File: config.mk
export PLATFORM = asap7
export DESIGN_NAME = s2_scheduler_flat
export DESIGN_NICKNAME = d
export VERILOG_FILES = /design/src/rtl/s2_scheduler_pkg.sv /design/src/rtl/s2_scheduler_if.sv /design/src/rtl/s2_lat_pipe.sv /design/src/rtl/s2_scheduler.sv /design/src/flat_wrapper.sv
export SDC_FILE = /design/constraint.sdc
export NUM_CORES = 1
export LEC_CHECK = 0
export BUFFER_PORTS_ARGS = -buffer_cell BUFx4_ASAP7_75t_R
export CORE_AREA = 0.8 0.8 7.8 8
export CORNER = TC
export DETAILED_ROUTE_END_ITERATION = 7
export DIE_AREA = 0 0 8.6 8.8
export GPL_ROUTABILITY_DRIVEN = 0
export PLACE_DENSITY = 0.78
export SYNTH_ARGS = -nofsm -noshare
export SYNTH_HDL_FRONTEND = slang
export SYNTH_HIERARCHICAL = 1
export SYNTH_MINIMUM_KEEP_SIZE = 0
export SYNTH_SLANG_ARGS = --single-unit
File: constraint.sdc
# times in ps, capacitances in fF
create_clock -name clk -period 320 [get_ports clk]
set_input_delay 0 -clock clk [delete_from_list [all_inputs] [get_ports clk]]
set_output_delay 0 -clock clk [all_outputs]
set_load 2 [all_outputs]
File: src/rtl/s2_scheduler_pkg.sv
// Shared types and constants for the stage-2 convolution sequencer.
package s2_pkg;

  localparam int ROWS      = 8;
  localparam int COLS      = 8;
  localparam int CHANS     = 3;
  localparam int K         = 3;
  localparam int NFILT     = 4;
  localparam int OUT_DIM   = ROWS - K + 1;
  localparam int N_WORDS   = ROWS * COLS * CHANS;
  localparam int N_POS     = OUT_DIM * OUT_DIM;
  localparam int N_RESULTS = NFILT * N_POS;

  typedef enum logic [2:0] {
    ST_IDLE,
    ST_LOAD,
    ST_DRAIN,
    ST_CONV,
    ST_DONE
  } state_t;

  // One tensor-builder write as it travels through the read-latency pipe.
  typedef struct packed {
    logic       valid;
    logic [2:0] row;
    logic [2:0] col;
    logic [1:0] cha;
  } wr_coord_t;

  // Stage-1 BRAM layout: channel-major, then row, column fastest.
  function automatic logic [7:0] pack_addr(input logic [1:0] cha,
                                           input logic [2:0] row,
                                           input logic [2:0] col);
    return {cha, row, col};
  endfunction

endpackage

File: src/rtl/s2_scheduler_if.sv
// Handshake and address bundle between the sequencer and its environment.
interface s2_scheduler_if;
  logic       start;
  logic       proc_stall;
  logic       busy;
  logic       done;
  logic       enable_read;
  logic [7:0] read_addr;
  logic       wr_valid;
  logic [2:0] row_addr;
  logic [2:0] col_addr;
  logic [1:0] cha_addr;
  logic       data_rdy;
  logic       proc_valid;
  logic [1:0] proc_dir;
  logic [5:0] proc_counter;
  logic [2:0] out_row;
  logic [2:0] out_col;

  // Environment side: issues start and back-pressure, observes the rest.
  modport master (
    output start, proc_stall,
    input  busy, done, enable_read, read_addr, wr_valid, row_addr, col_addr,
           cha_addr, data_rdy, proc_valid, proc_dir, proc_counter, out_row, out_col
  );

  // Sequencer side.
  modport slave (
    input  start, proc_stall,
    output busy, done, enable_read, read_addr, wr_valid, row_addr, col_addr,
           cha_addr, data_rdy, proc_valid, proc_dir, proc_counter, out_row, out_col
  );
endinterface

File: src/rtl/s2_lat_pipe.sv
// Delay line that re-times read coordinates to match BRAM read latency.
module s2_lat_pipe
  import s2_pkg::*;
#(
  parameter int LAT = 1
) (
  input  logic      clk,
  input  logic      rst,
  input  wr_coord_t din,
  output wr_coord_t dout
);

  wr_coord_t stage_q [LAT];

  // Shift coordinates one stage per cycle; reset flushes all pending writes.
  always_ff @(posedge clk or negedge rst) begin
    if (!rst) begin
      for (int i = 0; i < LAT; i++) stage_q[i] <= '0;
    end else begin
      stage_q[0] <= din;
      for (int i = 1; i < LAT; i++) stage_q[i] <= stage_q[i-1];
    end
  end

  assign dout = stage_q[LAT-1];

endmodule

File: src/rtl/s2_scheduler.sv
// Stage-2 sequencer: loads the 8x8x3 tensor from BRAM, then walks
// 4 filters over the 6x6 output grid, with stall back-pressure.
module s2_scheduler
  import s2_pkg::*;
#(
  parameter int BRAM_LAT = 1  // 1 or 2
) (
  input logic          clk,
  input logic          rst,
  s2_scheduler_if.slave bus
);

  state_t     state_q,    state_d;
  logic [2:0] ld_row_q,   ld_row_d;
  logic [2:0] ld_col_q,   ld_col_d;
  logic [1:0] ld_cha_q,   ld_cha_d;
  logic [1:0] drain_q,    drain_d;
  logic [5:0] pos_q,      pos_d;
  logic [2:0] orow_q,     orow_d;
  logic [2:0] ocol_q,     ocol_d;
  logic [1:0] dir_q,      dir_d;
  logic       data_rdy_q, data_rdy_d;

  logic      enable_read;
  logic      proc_valid;
  logic      done;
  wr_coord_t rd_coord;
  wr_coord_t wr_coord;

  logic load_last;
  assign load_last = (ld_cha_q == 2'(CHANS - 1)) && (ld_row_q == 3'(ROWS - 1)) &&
                     (ld_col_q == 3'(COLS - 1));

  // State and counter registers.
  always_ff @(posedge clk or negedge rst) begin
    if (!rst) begin
      state_q    <= ST_IDLE;
      ld_row_q   <= '0;
      ld_col_q   <= '0;
      ld_cha_q   <= '0;
      drain_q    <= '0;
      pos_q      <= '0;
      orow_q     <= '0;
      ocol_q     <= '0;
      dir_q      <= '0;
      data_rdy_q <= 1'b0;
    end else begin
      state_q    <= state_d;
      ld_row_q   <= ld_row_d;
      ld_col_q   <= ld_col_d;
      ld_cha_q   <= ld_cha_d;
      drain_q    <= drain_d;
      pos_q      <= pos_d;
      orow_q     <= orow_d;
      ocol_q     <= ocol_d;
      dir_q      <= dir_d;
      data_rdy_q <= data_rdy_d;
    end
  end

  // Next-state, counter stepping and strobes; counters return to 0 when a phase ends.
  always_comb begin
    state_d     = state_q;
    ld_row_d    = ld_row_q;
    ld_col_d    = ld_col_q;
    ld_cha_d    = ld_cha_q;
    drain_d     = drain_q;
    pos_d       = pos_q;
    orow_d      = orow_q;
    ocol_d      = ocol_q;
    dir_d       = dir_q;
    data_rdy_d  = data_rdy_q;
    enable_read = 1'b0;
    proc_valid  = 1'b0;
    done        = 1'b0;

    case (state_q)
      ST_IDLE: begin
        if (bus.start) begin
          state_d    = ST_LOAD;
          data_rdy_d = 1'b0;
        end
      end

      ST_LOAD: begin
        enable_read = 1'b1;
        if (load_last) begin
          state_d  = ST_DRAIN;
          ld_col_d = '0;
          ld_row_d = '0;
          ld_cha_d = '0;
        end else if (ld_col_q == 3'(COLS - 1)) begin
          ld_col_d = '0;
          if (ld_row_q == 3'(ROWS - 1)) begin
            ld_row_d = '0;
            ld_cha_d = ld_cha_q + 2'd1;
          end else begin
            ld_row_d = ld_row_q + 3'd1;
          end
        end else begin
          ld_col_d = ld_col_q + 3'd1;
        end
      end

      // Wait out the read latency so the last write lands before compute starts.
      ST_DRAIN: begin
        if (drain_q == 2'(BRAM_LAT - 1)) begin
          state_d    = ST_CONV;
          drain_d    = '0;
          data_rdy_d = 1'b1;
        end else begin
          drain_d = drain_q + 2'd1;
        end
      end

      ST_CONV: begin
        if (!bus.proc_stall) begin
          proc_valid = 1'b1;
          if (pos_q == 6'(N_POS - 1)) begin
            pos_d  = '0;
            orow_d = '0;
            ocol_d = '0;
            if (dir_q == 2'(NFILT - 1)) begin
              dir_d   = '0;
              state_d = ST_DONE;
            end else begin
              dir_d = dir_q + 2'd1;
            end
          end else begin
            pos_d = pos_q + 6'd1;
            // Row/column tracked by carry instead of dividing the position index.
            if (ocol_q == 3'(OUT_DIM - 1)) begin
              ocol_d = '0;
              orow_d = orow_q + 3'd1;
            end else begin
              ocol_d = ocol_q + 3'd1;
            end
          end
        end
      end

      ST_DONE: begin
        done    = 1'b1;
        state_d = ST_IDLE;
      end

      default: state_d = ST_IDLE;
    endcase
  end

  assign rd_coord = '{valid: enable_read, row: ld_row_q, col: ld_col_q, cha: ld_cha_q};

  s2_lat_pipe #(.LAT(BRAM_LAT)) u_lat_pipe (
    .clk  (clk),
    .rst  (rst),
    .din  (rd_coord),
    .dout (wr_coord)
  );

  assign bus.busy         = (state_q != ST_IDLE);
  assign bus.done         = done;
  assign bus.enable_read  = enable_read;
  assign bus.read_addr    = pack_addr(ld_cha_q, ld_row_q, ld_col_q);
  assign bus.wr_valid     = wr_coord.valid;
  assign bus.row_addr     = wr_coord.row;
  assign bus.col_addr     = wr_coord.col;
  assign bus.cha_addr     = wr_coord.cha;
  assign bus.data_rdy     = data_rdy_q;
  assign bus.proc_valid   = proc_valid;
  assign bus.proc_dir     = dir_q;
  assign bus.proc_counter = pos_q;
  assign bus.out_row      = orow_q;
  assign bus.out_col      = ocol_q;

endmodule

File: src/flat_wrapper.sv
// flat-port wrapper written by rule: the top's interface ports become plain ports
module s2_scheduler_flat import s2_pkg::*;
#(
  parameter int BRAM_LAT = 1           
)
  (clk, rst, bus_start, bus_proc_stall, bus_busy, bus_done, bus_enable_read, bus_read_addr, bus_wr_valid, bus_row_addr, bus_col_addr, bus_cha_addr, bus_data_rdy, bus_proc_valid, bus_proc_dir, bus_proc_counter, bus_out_row, bus_out_col);
  s2_scheduler_if bus_i ();
  input logic clk;
  input logic rst;
  input wire logic [$bits(bus_i.start)-1:0] bus_start;
  input wire logic [$bits(bus_i.proc_stall)-1:0] bus_proc_stall;
  output wire logic [$bits(bus_i.busy)-1:0] bus_busy;
  output wire logic [$bits(bus_i.done)-1:0] bus_done;
  output wire logic [$bits(bus_i.enable_read)-1:0] bus_enable_read;
  output wire logic [$bits(bus_i.read_addr)-1:0] bus_read_addr;
  output wire logic [$bits(bus_i.wr_valid)-1:0] bus_wr_valid;
  output wire logic [$bits(bus_i.row_addr)-1:0] bus_row_addr;
  output wire logic [$bits(bus_i.col_addr)-1:0] bus_col_addr;
  output wire logic [$bits(bus_i.cha_addr)-1:0] bus_cha_addr;
  output wire logic [$bits(bus_i.data_rdy)-1:0] bus_data_rdy;
  output wire logic [$bits(bus_i.proc_valid)-1:0] bus_proc_valid;
  output wire logic [$bits(bus_i.proc_dir)-1:0] bus_proc_dir;
  output wire logic [$bits(bus_i.proc_counter)-1:0] bus_proc_counter;
  output wire logic [$bits(bus_i.out_row)-1:0] bus_out_row;
  output wire logic [$bits(bus_i.out_col)-1:0] bus_out_col;
  assign bus_i.start = bus_start;
  assign bus_i.proc_stall = bus_proc_stall;
  assign bus_busy = bus_i.busy;
  assign bus_done = bus_i.done;
  assign bus_enable_read = bus_i.enable_read;
  assign bus_read_addr = bus_i.read_addr;
  assign bus_wr_valid = bus_i.wr_valid;
  assign bus_row_addr = bus_i.row_addr;
  assign bus_col_addr = bus_i.col_addr;
  assign bus_cha_addr = bus_i.cha_addr;
  assign bus_data_rdy = bus_i.data_rdy;
  assign bus_proc_valid = bus_i.proc_valid;
  assign bus_proc_dir = bus_i.proc_dir;
  assign bus_proc_counter = bus_i.proc_counter;
  assign bus_out_row = bus_i.out_row;
  assign bus_out_col = bus_i.out_col;
  s2_scheduler #(.BRAM_LAT(BRAM_LAT)) u_core (.clk(clk), .rst(rst), .bus(bus_i));
endmodule
==> out/results.ini, run 1 <==
[outcome]
status = completed

[cells_and_area]
final_cells = 300
nets = 251
fill_cells = 266
drive_gt1_share_pct = 36.7
fin_util_pct = 68.1
area.growth.synth_to_final_pct = 30.5
antenna-diode-count = 0

[place]
dp_hpwl_microns = 313
port_buffers = 39
dp_slack_ps = 35.8
dp.cells = 289

[logic_synthesis]
synthFlopType = DFFASRHQNx1
synthesis.area_sq_um = 25.5
yosys_warnings = 34
avgSynthCellArea_sq_um = 0.155
synth_seq_cells = 37
synth_common_cells = DFFASRHQNx1 (37), INVx1 (25), AO21x1 (12), AND3x1 (11), XNOR2x2 (10)
async_reset_ff_share_pct = 100
synth.distinct_cells = 30
synth_cells = 165
yosysMostFrequentCell = DFFASRHQNx1
ys_seq_area_share_pct = 55.0
synth_top_cell_area_share_pct = 55.0
yosys.area.top_type = DFFASRHQNx1
synth.area.top_cells = DFFASRHQNx1 (55%), XNOR2x2 (6.3%), INVx1 (4.3%), AO21x1 (4.1%), AND3x1 (3.8%)

[routing]
wirelength_m2_microns = 152
route.m4.wl_microns = 35
num_vias = 1710
first_pass_iters = 4
top_layer_used = M5
ant_nets = 0
routedWlPerCell_microns = 1.39
drtIter0Drc = 28
route.detailed.drc = 0
wl_m3_microns = 215
viasPerCell = 5.70
wl_microns = 418

[worst_setup_path]
required_ps = 360
endpoint_kind = flip-flop
cp_num_buf_inv = 0
cpPeakStageDelay_ps = 76
worst-setup-path-type = flip-flop to flip-flop
cp.arrival_ps = 329
crit_family = simple AND/OR/NAND/NOR gates
path_max_fanout = 10
timing.critical_path.cells = OR2x2, OR5x1, AO21x1, OAI21x1, AND3x1
start_kind = flip-flop
cp_slowest_cell = OR5x1

[timing]
hold_viol = 0
setup_viol = 0
min_period_over_period_pct = 90.2
slew_violations = 0
fin_crit_ps = 289
slew_headroom_pct = 49.3
rsz0062_at_grt = no
fmax_ghz = 3.47
tns_ps = 0
skew_ps = 5.04
worst_pin_slew_ps = 162
setup_ws_ps = 31.5

[global_route]
grt_pass1_wl_microns = 685
grt_pass1_vias = 1567
grt_max_degree = 38
overflow = 0
grt_usage_pct = 7.10

[clock_tree]
htreeDepth = 2
cts_tree = built
cts_resized = 0
path_clk_slew_ps = 36
cts.path.max_buffers = 2
insertion_delay_ps = 53
cts_root_buf = BUFx2
cts.sinks = 37
numCtsBuffers = 5

[floorplanning]
die_w_microns = 8.60
die_h_microns = 8.80
ioPinCount = 40
rows = 26
die_area_sq_um = 75.7
core_region_area_sq_um = 48.9
start_util_pct = 52.2

[power_and_ir_drop]
p_per_area_nw_per_um2 = 13600
total_power_uw = 452
p_leak_nw = 24.8
ir_worst_vdd_v = 0.00303

[job]
cap_violations = 0

[worst_hold_path]
hp-class = primary input to async pin

where the power goes:
| part | switching [mW] | internal (mW) | leakage (nW) |
|---|---|---|---|
| sequential | 0.0277 | 0.155 | 6.09 |
| combinational | 0.0861 | 0.0947 | 17.7 |
| clock | 0.0470 | 0.0414 | 1.01 |
| total | 0.161 | 0.291 | 24.8 |
layer usage:
layer	GRT usage, %	vias up
M3	14.1	92
M2	14.9	940
M6	0	0
M1	-	656
M5	2.64	0
M4	3.06	22
M7	0	-
flip-flops by register name (all words and copies together) (netlist names):
signal	flops
u_core/bus.proc_counter	6
u_core/bus.out_col	3
u_core/drain_q	2
u_core/ld_col_q	3
u_core/ld_row_q	3
u_core/state_q	3
u_core/bus.out_row	3
u_core/u_lat_pipe/dout	9
u_core/bus.proc_dir	2
u_core/bus.data_rdy	1
u_core/ld_cha_q	2
logic make-up after synthesis:
logic type                after synthesis  share of synthesized area [%]
and+or+nand+nor                        46                           17.5
AOI/OAI and AO/OA                      28                           11.2
buffers and inverters                  42                           9.66
DFF                                    37                           55.0
other                                   2                          0.343
xor gates and xnor gates               10                           6.29
tightest hold or removal path, cell delays in order:
cell and delay, ps:
BUFx2 13, BUFx4 21, BUFx2 70
worst paths after layout:
path	slack, ps	endpoint	from	depth (start not counted)
worst max-delay path	31	u_core/bus.out_row[2]$_DFFE_PN0P_	u_core/bus.proc_counter[1]$_DFFE_PN0P_	5
worst min-delay path	7	u_core/u_lat_pipe/dout[1]$_DFF_PN0_	rst	3
worst max register to register	31	u_core/bus.out_row[2]$_DFFE_PN0P_	u_core/bus.proc_counter[1]$_DFFE_PN0P_	5
worst min register to register	58	u_core/u_lat_pipe/dout[0]$_DFF_PN0_	u_core/ld_cha_q[0]$_DFFE_PN0P_	1
max in group asynchronous	275	u_core/bus.out_row[1]$_DFFE_PN0P_	rst	3
min in group clk	11	u_core/bus.data_rdy$_DFFE_PN0P_	bus_start	5
final cells by class:
cell class / instances / area (sq um) / area share [%]
Clock buffer: 7 / 0.744 / 2.23
Clock inverter: 1 / 0.102 / 0.306
Inverter: 38 / 1.98 / 5.95
Multi-Input combinational cell: 84 / 8.94 / 26.8
Sequential cell: 37 / 14.0 / 42.1
Tap cell: 52 / 1.52 / 4.55
Tie cell: 37 / 1.62 / 4.86
Timing Repair Buffer: 44 / 4.37 / 13.1
what timing repair did:
action | in CTS | in global routing
hold endpoints to repair | 39 | 0
hold buffers | 3 | 0
setup endpoints to repair | 0 | 0
setup buffers | 0 | 0
through the flow:
step / cell area (sq um) / hold slack [ps]
floorplan: 27.0 / -21.2
global placement: 32.2 / 21.5
detailed placement: 32.2 / 21.0
CTS: 33.3 / 8.70
global route: 33.3 / 7.78
finish: 33.3 / 7.39
cells in the final DEF (no fill, tap or decap), drive strengths merged:
master      n
INV        39
OR4         5
AND3       11
AOI21       3
OR5         3
TIEHI      37
NOR3        2
AO32        2
OA21        4
DFFASRHQN  37
AO21       14
AND4        1
OR2         4
BUF        51
XNOR2      10
OAI21       3
AND2        3
OR3         8
NOR2        4
AND5        1
OA211       1
OA22        1
NAND2       4
(Power assumes the default switching activity.)
==> inputs of run 2 (changes only) <==
ABC_AREA = 1   (was default)
CORE_AREA = 0.8 0.8 8 8.2   (was 0.8 0.8 7.8 8)
DIE_AREA = 0 0 8.8 9   (was 0 0 8.6 8.8)
PLACE_DENSITY = 0.8   (was 0.78)
==> run 2 against run 1 <==
  * Utilization is 0.88 points higher
  * Global-route usage hardly changed
  * Die area grew 4.7%
  * Non-clock buffer count stayed put
  * Synthesized cell count increased by 16%
  * Critical path depth rose by 2
  * Sequential share of layout area down 3.3 points
  * Largest cell class unchanged
  * Largest power group is now combinational cells
==> out/results.ini, run 2 <==
[global_route]
grt_pass1_vias = 1704
grt_pass1_wl_microns = 708
grt_max_degree = 38
grt_usage_pct = 7.06
overflow = 0

[cells_and_area]
final_cells = 330
final_area_sq_um = 36.1
final_common_cell = BUFx4
final_cell_mix = BUFx4 (39), DFFASRHQNx1 (37), TIEHIx1 (37), INVx1 (32), NAND2x1 (17)
area.growth.synth_to_final_pct = 28.8
drive_gt1_share_pct = 34.1
nets = 279
largest_register_ffs = 9
fill_cells = 275
antenna-diode-count = 0
fin_util_pct = 69.0

[floorplanning]
core_region_area_sq_um = 52.4
start_util_pct = 53.5
ioPinCount = 40
die_h_microns = 9
die_area_sq_um = 79.2
die_w_microns = 8.80
rows = 27

[clock_tree]
path_clk_slew_ps = 32
cts.sinks = 37
cts.path.max_buffers = 2
numCtsBuffers = 5
cts_resized = 0
htreeDepth = 2
post-cts-setup-buffer-count = 0
cts_root_buf = BUFx2
cts_hold_buf = 5
insertion_delay_ps = 52
cts_tree = built

[logic_synthesis]
synth_seq_cells = 37
synth.distinct_cells = 28
avgSynthCellArea_sq_um = 0.147
synth.area.top_cells = DFFASRHQNx1 (50%), XOR2x2 (6.3%), NAND2x1 (5.3%), INVx1 (5.0%), NOR2x1 (4.7%)
synth_top_cell_area_share_pct = 50.0
async_reset_ff_share_pct = 100
synth_common_cells = DFFASRHQNx1 (37), INVx1 (32), NAND2x1 (17), NOR2x1 (15), INVx3 (12)
synthFlopType = DFFASRHQNx1
synth_cells = 191
ys_seq_area_share_pct = 50.0
yosys.area.top_type = DFFASRHQNx1
yosysMostFrequentCell = DFFASRHQNx1
synthesis.area_sq_um = 28.0
yosys_warnings = 34

[routing]
ant_nets = 0
first_pass_iters = 3
routedWlPerCell_microns = 1.25
route.detailed.drc = 0
drtIter0Drc = 10
viasPerCell = 5.34
num_vias = 1762
wl_microns = 413

[power_and_ir_drop]
p_leak_nw = 25.5
total_power_uw = 721
p_per_area_nw_per_um2 = 20000
ir_worst_vdd_v = 0.00386

[timing]
fin_crit_ps = 278
worst_pin_slew_ps = 159
tns_ps = 0
min_period_over_period_pct = 86.7
slew_headroom_pct = 50.3
hold_viol = 0
skew_ps = 4.70
fmax_ghz = 3.60
slew_violations = 0
rsz0062_at_grt = no
setup_viol = 0

[worst_hold_path]
hp-class = primary input to async pin

[place]
place_area_sq_um = 34.8
dp_hpwl_microns = 322
port_buffers = 39
dp.cells = 317

[worst_setup_path]
required_ps = 356
rr_worst_depth = 7
path_max_fanout = 11
start_kind = flip-flop
cp.arrival_ps = 313
worst-setup-path-type = flip-flop to flip-flop
endpoint_kind = flip-flop

[job]
cap_violations = 0

[outcome]
status = completed

## run 2: cell types whose count changed after synthesis, moves of 3 or more
cell     previous run  this run
INVx1              25        32
XOR2x2              0        11
OAI21x1             3         7
NAND2x1             4        17
INVx3               9        12
XNOR2x2            10         1
AO21x1             12         9
AOI21x1             3         6
OR2x2               3         0
NOR2x1              4        15
OR3x1               8         5
## run 2: stage by stage
stage,hold WS [ps],setup WS (ps)
finish,11.2,42.5
global route,9.42,34.0
CTS,10.6,42.7
detailed placement,21.1,49.2
global placement,20.6,53.4
floorplan,-21.2,77.3
## run 2: power by group
part	internal (mW)	switching (mW)
combinational	0.188	0.184
sequential	0.203	0.0539
clock	0.0497	0.0431
## run 2: critical path, stage by stage (launching register included)
cell and delay [ps]:
DFFASRHQNx1 83, INVx3 17, AND3x4 32, NAND2x2 29, INVx3 24, NAND2x1 24, NOR2x1 16, XOR2x2 35
## run 2: cells by family after synthesis
family / after synthesis / synth area share [%]
simple gates: 63 / 21.9
flops: 37 / 50.0
xor+xnor: 12 / 6.86
other cells: 2 / 0.312
compound gates: 28 / 11.0
buf+inv: 49 / 9.88
## run 2: area by class of cell
type	instances	area, sq um	area share (%)
clock buffer	8	0.919	2.54
timing repair buffer	44	4.34	12.0
inverter	47	2.48	6.86
tie	37	1.62	4.48
sequential	37	14.0	38.8
tap	54	1.57	4.36
multi-input combinational	103	11.2	30.9
## run 2: per-layer routing
metal / part of all wire [%] / wire length [microns] / GRT usage (%) / vias up
M7: 0 / 0 / 0 / -
M6: 0 / 0 / 0 / 0
M5: 4.1 / 17 / 2.80 / 0
M4: 7.7 / 32 / 3.39 / 19
M3: 51 / 209 / 14.1 / 66
M2: 37 / 153 / 14.5 / 969
M1: - / - / - / 708
## run 2: final timing paths
path,from,endpoint,slack [ps]
worst max-delay path,u_core/state_q[1]$_DFFE_PN0P_,u_core/bus.proc_dir[1]$_DFFE_PN0P_,42
worst max register to register,u_core/state_q[1]$_DFFE_PN0P_,u_core/bus.proc_dir[1]$_DFFE_PN0P_,42
min in group clk,bus_proc_stall,u_core/bus.proc_counter[5]$_DFFE_PN0P_,12
worst min register to register,u_core/ld_col_q[2]$_DFFE_PN0P_,u_core/u_lat_pipe/dout[4]$_DFF_PN0_,56
max in group asynchronous,rst,u_core/state_q[0]$_DFFE_PN0P_,273
worst min-delay path,rst,u_core/bus.proc_dir[0]$_DFFE_PN0P_,11
==> inputs of run 3 (changes only) <==
CORE_AREA = 0.8 0.8 8.4 8.6   (was 0.8 0.8 8 8.2)
DIE_AREA = 0 0 9.2 9.4   (was 0 0 8.8 9)
PLACE_DENSITY = 0.76   (was 0.8)
clock period = 225 ps   (was 320 ps; I/O delays follow)
==> run 3 against run 2 <==
  * The flow now finishes with violations (setup timing)
  * Worst hold slack worse by 3.4 ps
  * First-iteration DRC count up 40%
  * Critical path depth up 1
  * Clock skew up 0.11 ps
  * Highest routed layer unchanged
==> out/results.ini, run 3 (synthesized netlist as in run 2, its figures left out) <==
[outcome]
status = finished with violations
violations = setup timing

[cells_and_area]
antenna-diode-count = 0
area.growth.synth_to_final_pct = 42.6
final_cell_mix = BUFx4 (37), DFFASRHQNx1 (37), TIEHIx1 (37), BUFx3 (32), INVx1 (30)
drive_gt1_share_pct = 44.4
nets = 316
largest_register_ffs = 9
fin_util_pct = 70.0
fill_cells = 291
final_area_sq_um = 40.0
final_cells = 369

[routing]
wl_microns = 458
first_pass_iters = 3
routedWlPerCell_microns = 1.24
route.detailed.drc = 0
num_vias = 1923
ant_nets = 0
drtIter0Drc = 14
viasPerCell = 5.21

[power_and_ir_drop]
p_leak_nw = 32.2
ir_worst_vdd_v = 0.00631
p_per_area_nw_per_um2 = 28200
total_power_mw = 1.13

[timing]
slew_headroom_pct = 50.7
hold_slack_ps = 7.73
fmax_ghz = 4.24
worst_pin_slew_ps = 158
skew_ps = 4.81
min_period_over_period_pct = 105
rsz0062_at_grt = yes
setup_viol = 8
fin_crit_ps = 236
hold_viol = 0
setup_ws_ps = -10.6
tns_ps = -34.5
slew_violations = 0

[global_route]
grt_max_degree = 38
grt_pass1_wl_microns = 810
grt_pass1_vias = 1886
grt_usage_pct = 7.21
overflow = 0

[worst_hold_path]
hp-class = primary input to async pin

[worst_setup_path]
cp.arrival_ps = 272
path_common_cell = NAND2x2
rr_worst_depth = 8
endpoint_kind = flip-flop
cpPeakStageDelay_ps = 69
path_max_fanout = 3
cp_slowest_cell = DFFASRHQNx1
required_ps = 261
worst-setup-path-type = flip-flop to flip-flop
start_kind = flip-flop
timing.critical_path.cells = INVx2, AND3x4, NAND2x2, INVx3, BUFx6f, NAND2x2, NOR2x1, XOR2x2

[place]
dp_hpwl_microns = 347
port_buffers = 39
dp_slack_ps = -2.95
dp.cells = 347
place_area_sq_um = 37.5

[clock_tree]
path_clk_slew_ps = 35
insertion_delay_ps = 53
htreeDepth = 2
cts.path.max_buffers = 2
cts_root_buf = BUFx2
numCtsBuffers = 5
cts.sinks = 37
cts_tree = built

[floorplanning]
start_util_pct = 49.1
die_w_microns = 9.20
rows = 28
die_area_sq_um = 86.5
ioPinCount = 40
core_region_area_sq_um = 57.2
die_h_microns = 9.40

[job]
cap_violations = 0

run 3: cell types whose count changed in the layout (fill, tap and decap cells not counted), moves of 2 or more:
cell     before  now
BUFx3         0   32
BUFx6f        0    6
NAND2x1      17   14
NAND2x2       2    5
AND3x1       10    8
BUFx4        39   37
BUFx4f        0    2
INVx1        32   30
INVx2         2    4
run 3: metal layers:
metal / routed length [microns] / track usage (%)
M7: 0 / 0
M6: 0 / 0
M5: 11 / 2.08
M4: 43 / 3.45
M3: 238 / 15.4
M2: 164 / 14.2
run 3: cell type report:
type / instances / area, sq um / share of cell area, %
flip-flops and latches: 37 / 14.0 / 35.1
multi-input cells: 103 / 11.5 / 28.8
repair buffers: 81 / 7.98 / 19.9
inverters: 47 / 2.52 / 6.31
well taps: 56 / 1.63 / 4.08
tie cells: 37 / 1.62 / 4.05
clock buffers: 7 / 0.612 / 1.53
clock inverters: 1 / 0.0729 / 0.182
run 3: worst max-delay path: cells and delay by family, from the launching register on:
family | cells | cell delay (ps)
AND/OR/NAND/NOR | 4 | 72
flip-flops | 1 | 69
buffers and inverters | 3 | 45
XOR/XNOR | 1 | 33
run 3: path summary, 6_finish.rpt:
check | start | end | slack, ps
max | u_core/state_q[0]$_DFFE_PN0P_ | u_core/bus.proc_dir[1]$_DFFE_PN0P_ | -11
min | rst | u_core/bus.out_row[2]$_DFFE_PN0P_ | 8
max reg2reg | u_core/state_q[0]$_DFFE_PN0P_ | u_core/bus.proc_dir[1]$_DFFE_PN0P_ | -11
min reg2reg | u_core/ld_col_q[2]$_DFFE_PN0P_ | u_core/u_lat_pipe/dout[4]$_DFF_PN0_ | 56
max in group asynchronous | rst | u_core/state_q[0]$_DFFE_PN0P_ | 181
min in group clk | bus_start | u_core/state_q[0]$_DFFE_PN0P_ | 13
run 3: repair_timing:
action	4_1_cts	5_1_grt
pin swaps	4	10
hold endpoints to repair	39	0
setup endpoints to repair	15	22
resized for setup	10	4
hold buffers	4	0
setup buffers	6	4
run 3: power by group:
part	leakage [nW]	switching (mW)	internal [mW]	total, mW
combinational	25.1	0.308	0.364	0.672
clock	0.725	0.0635	0.0436	0.107
sequential	6.32	0.0625	0.288	0.350
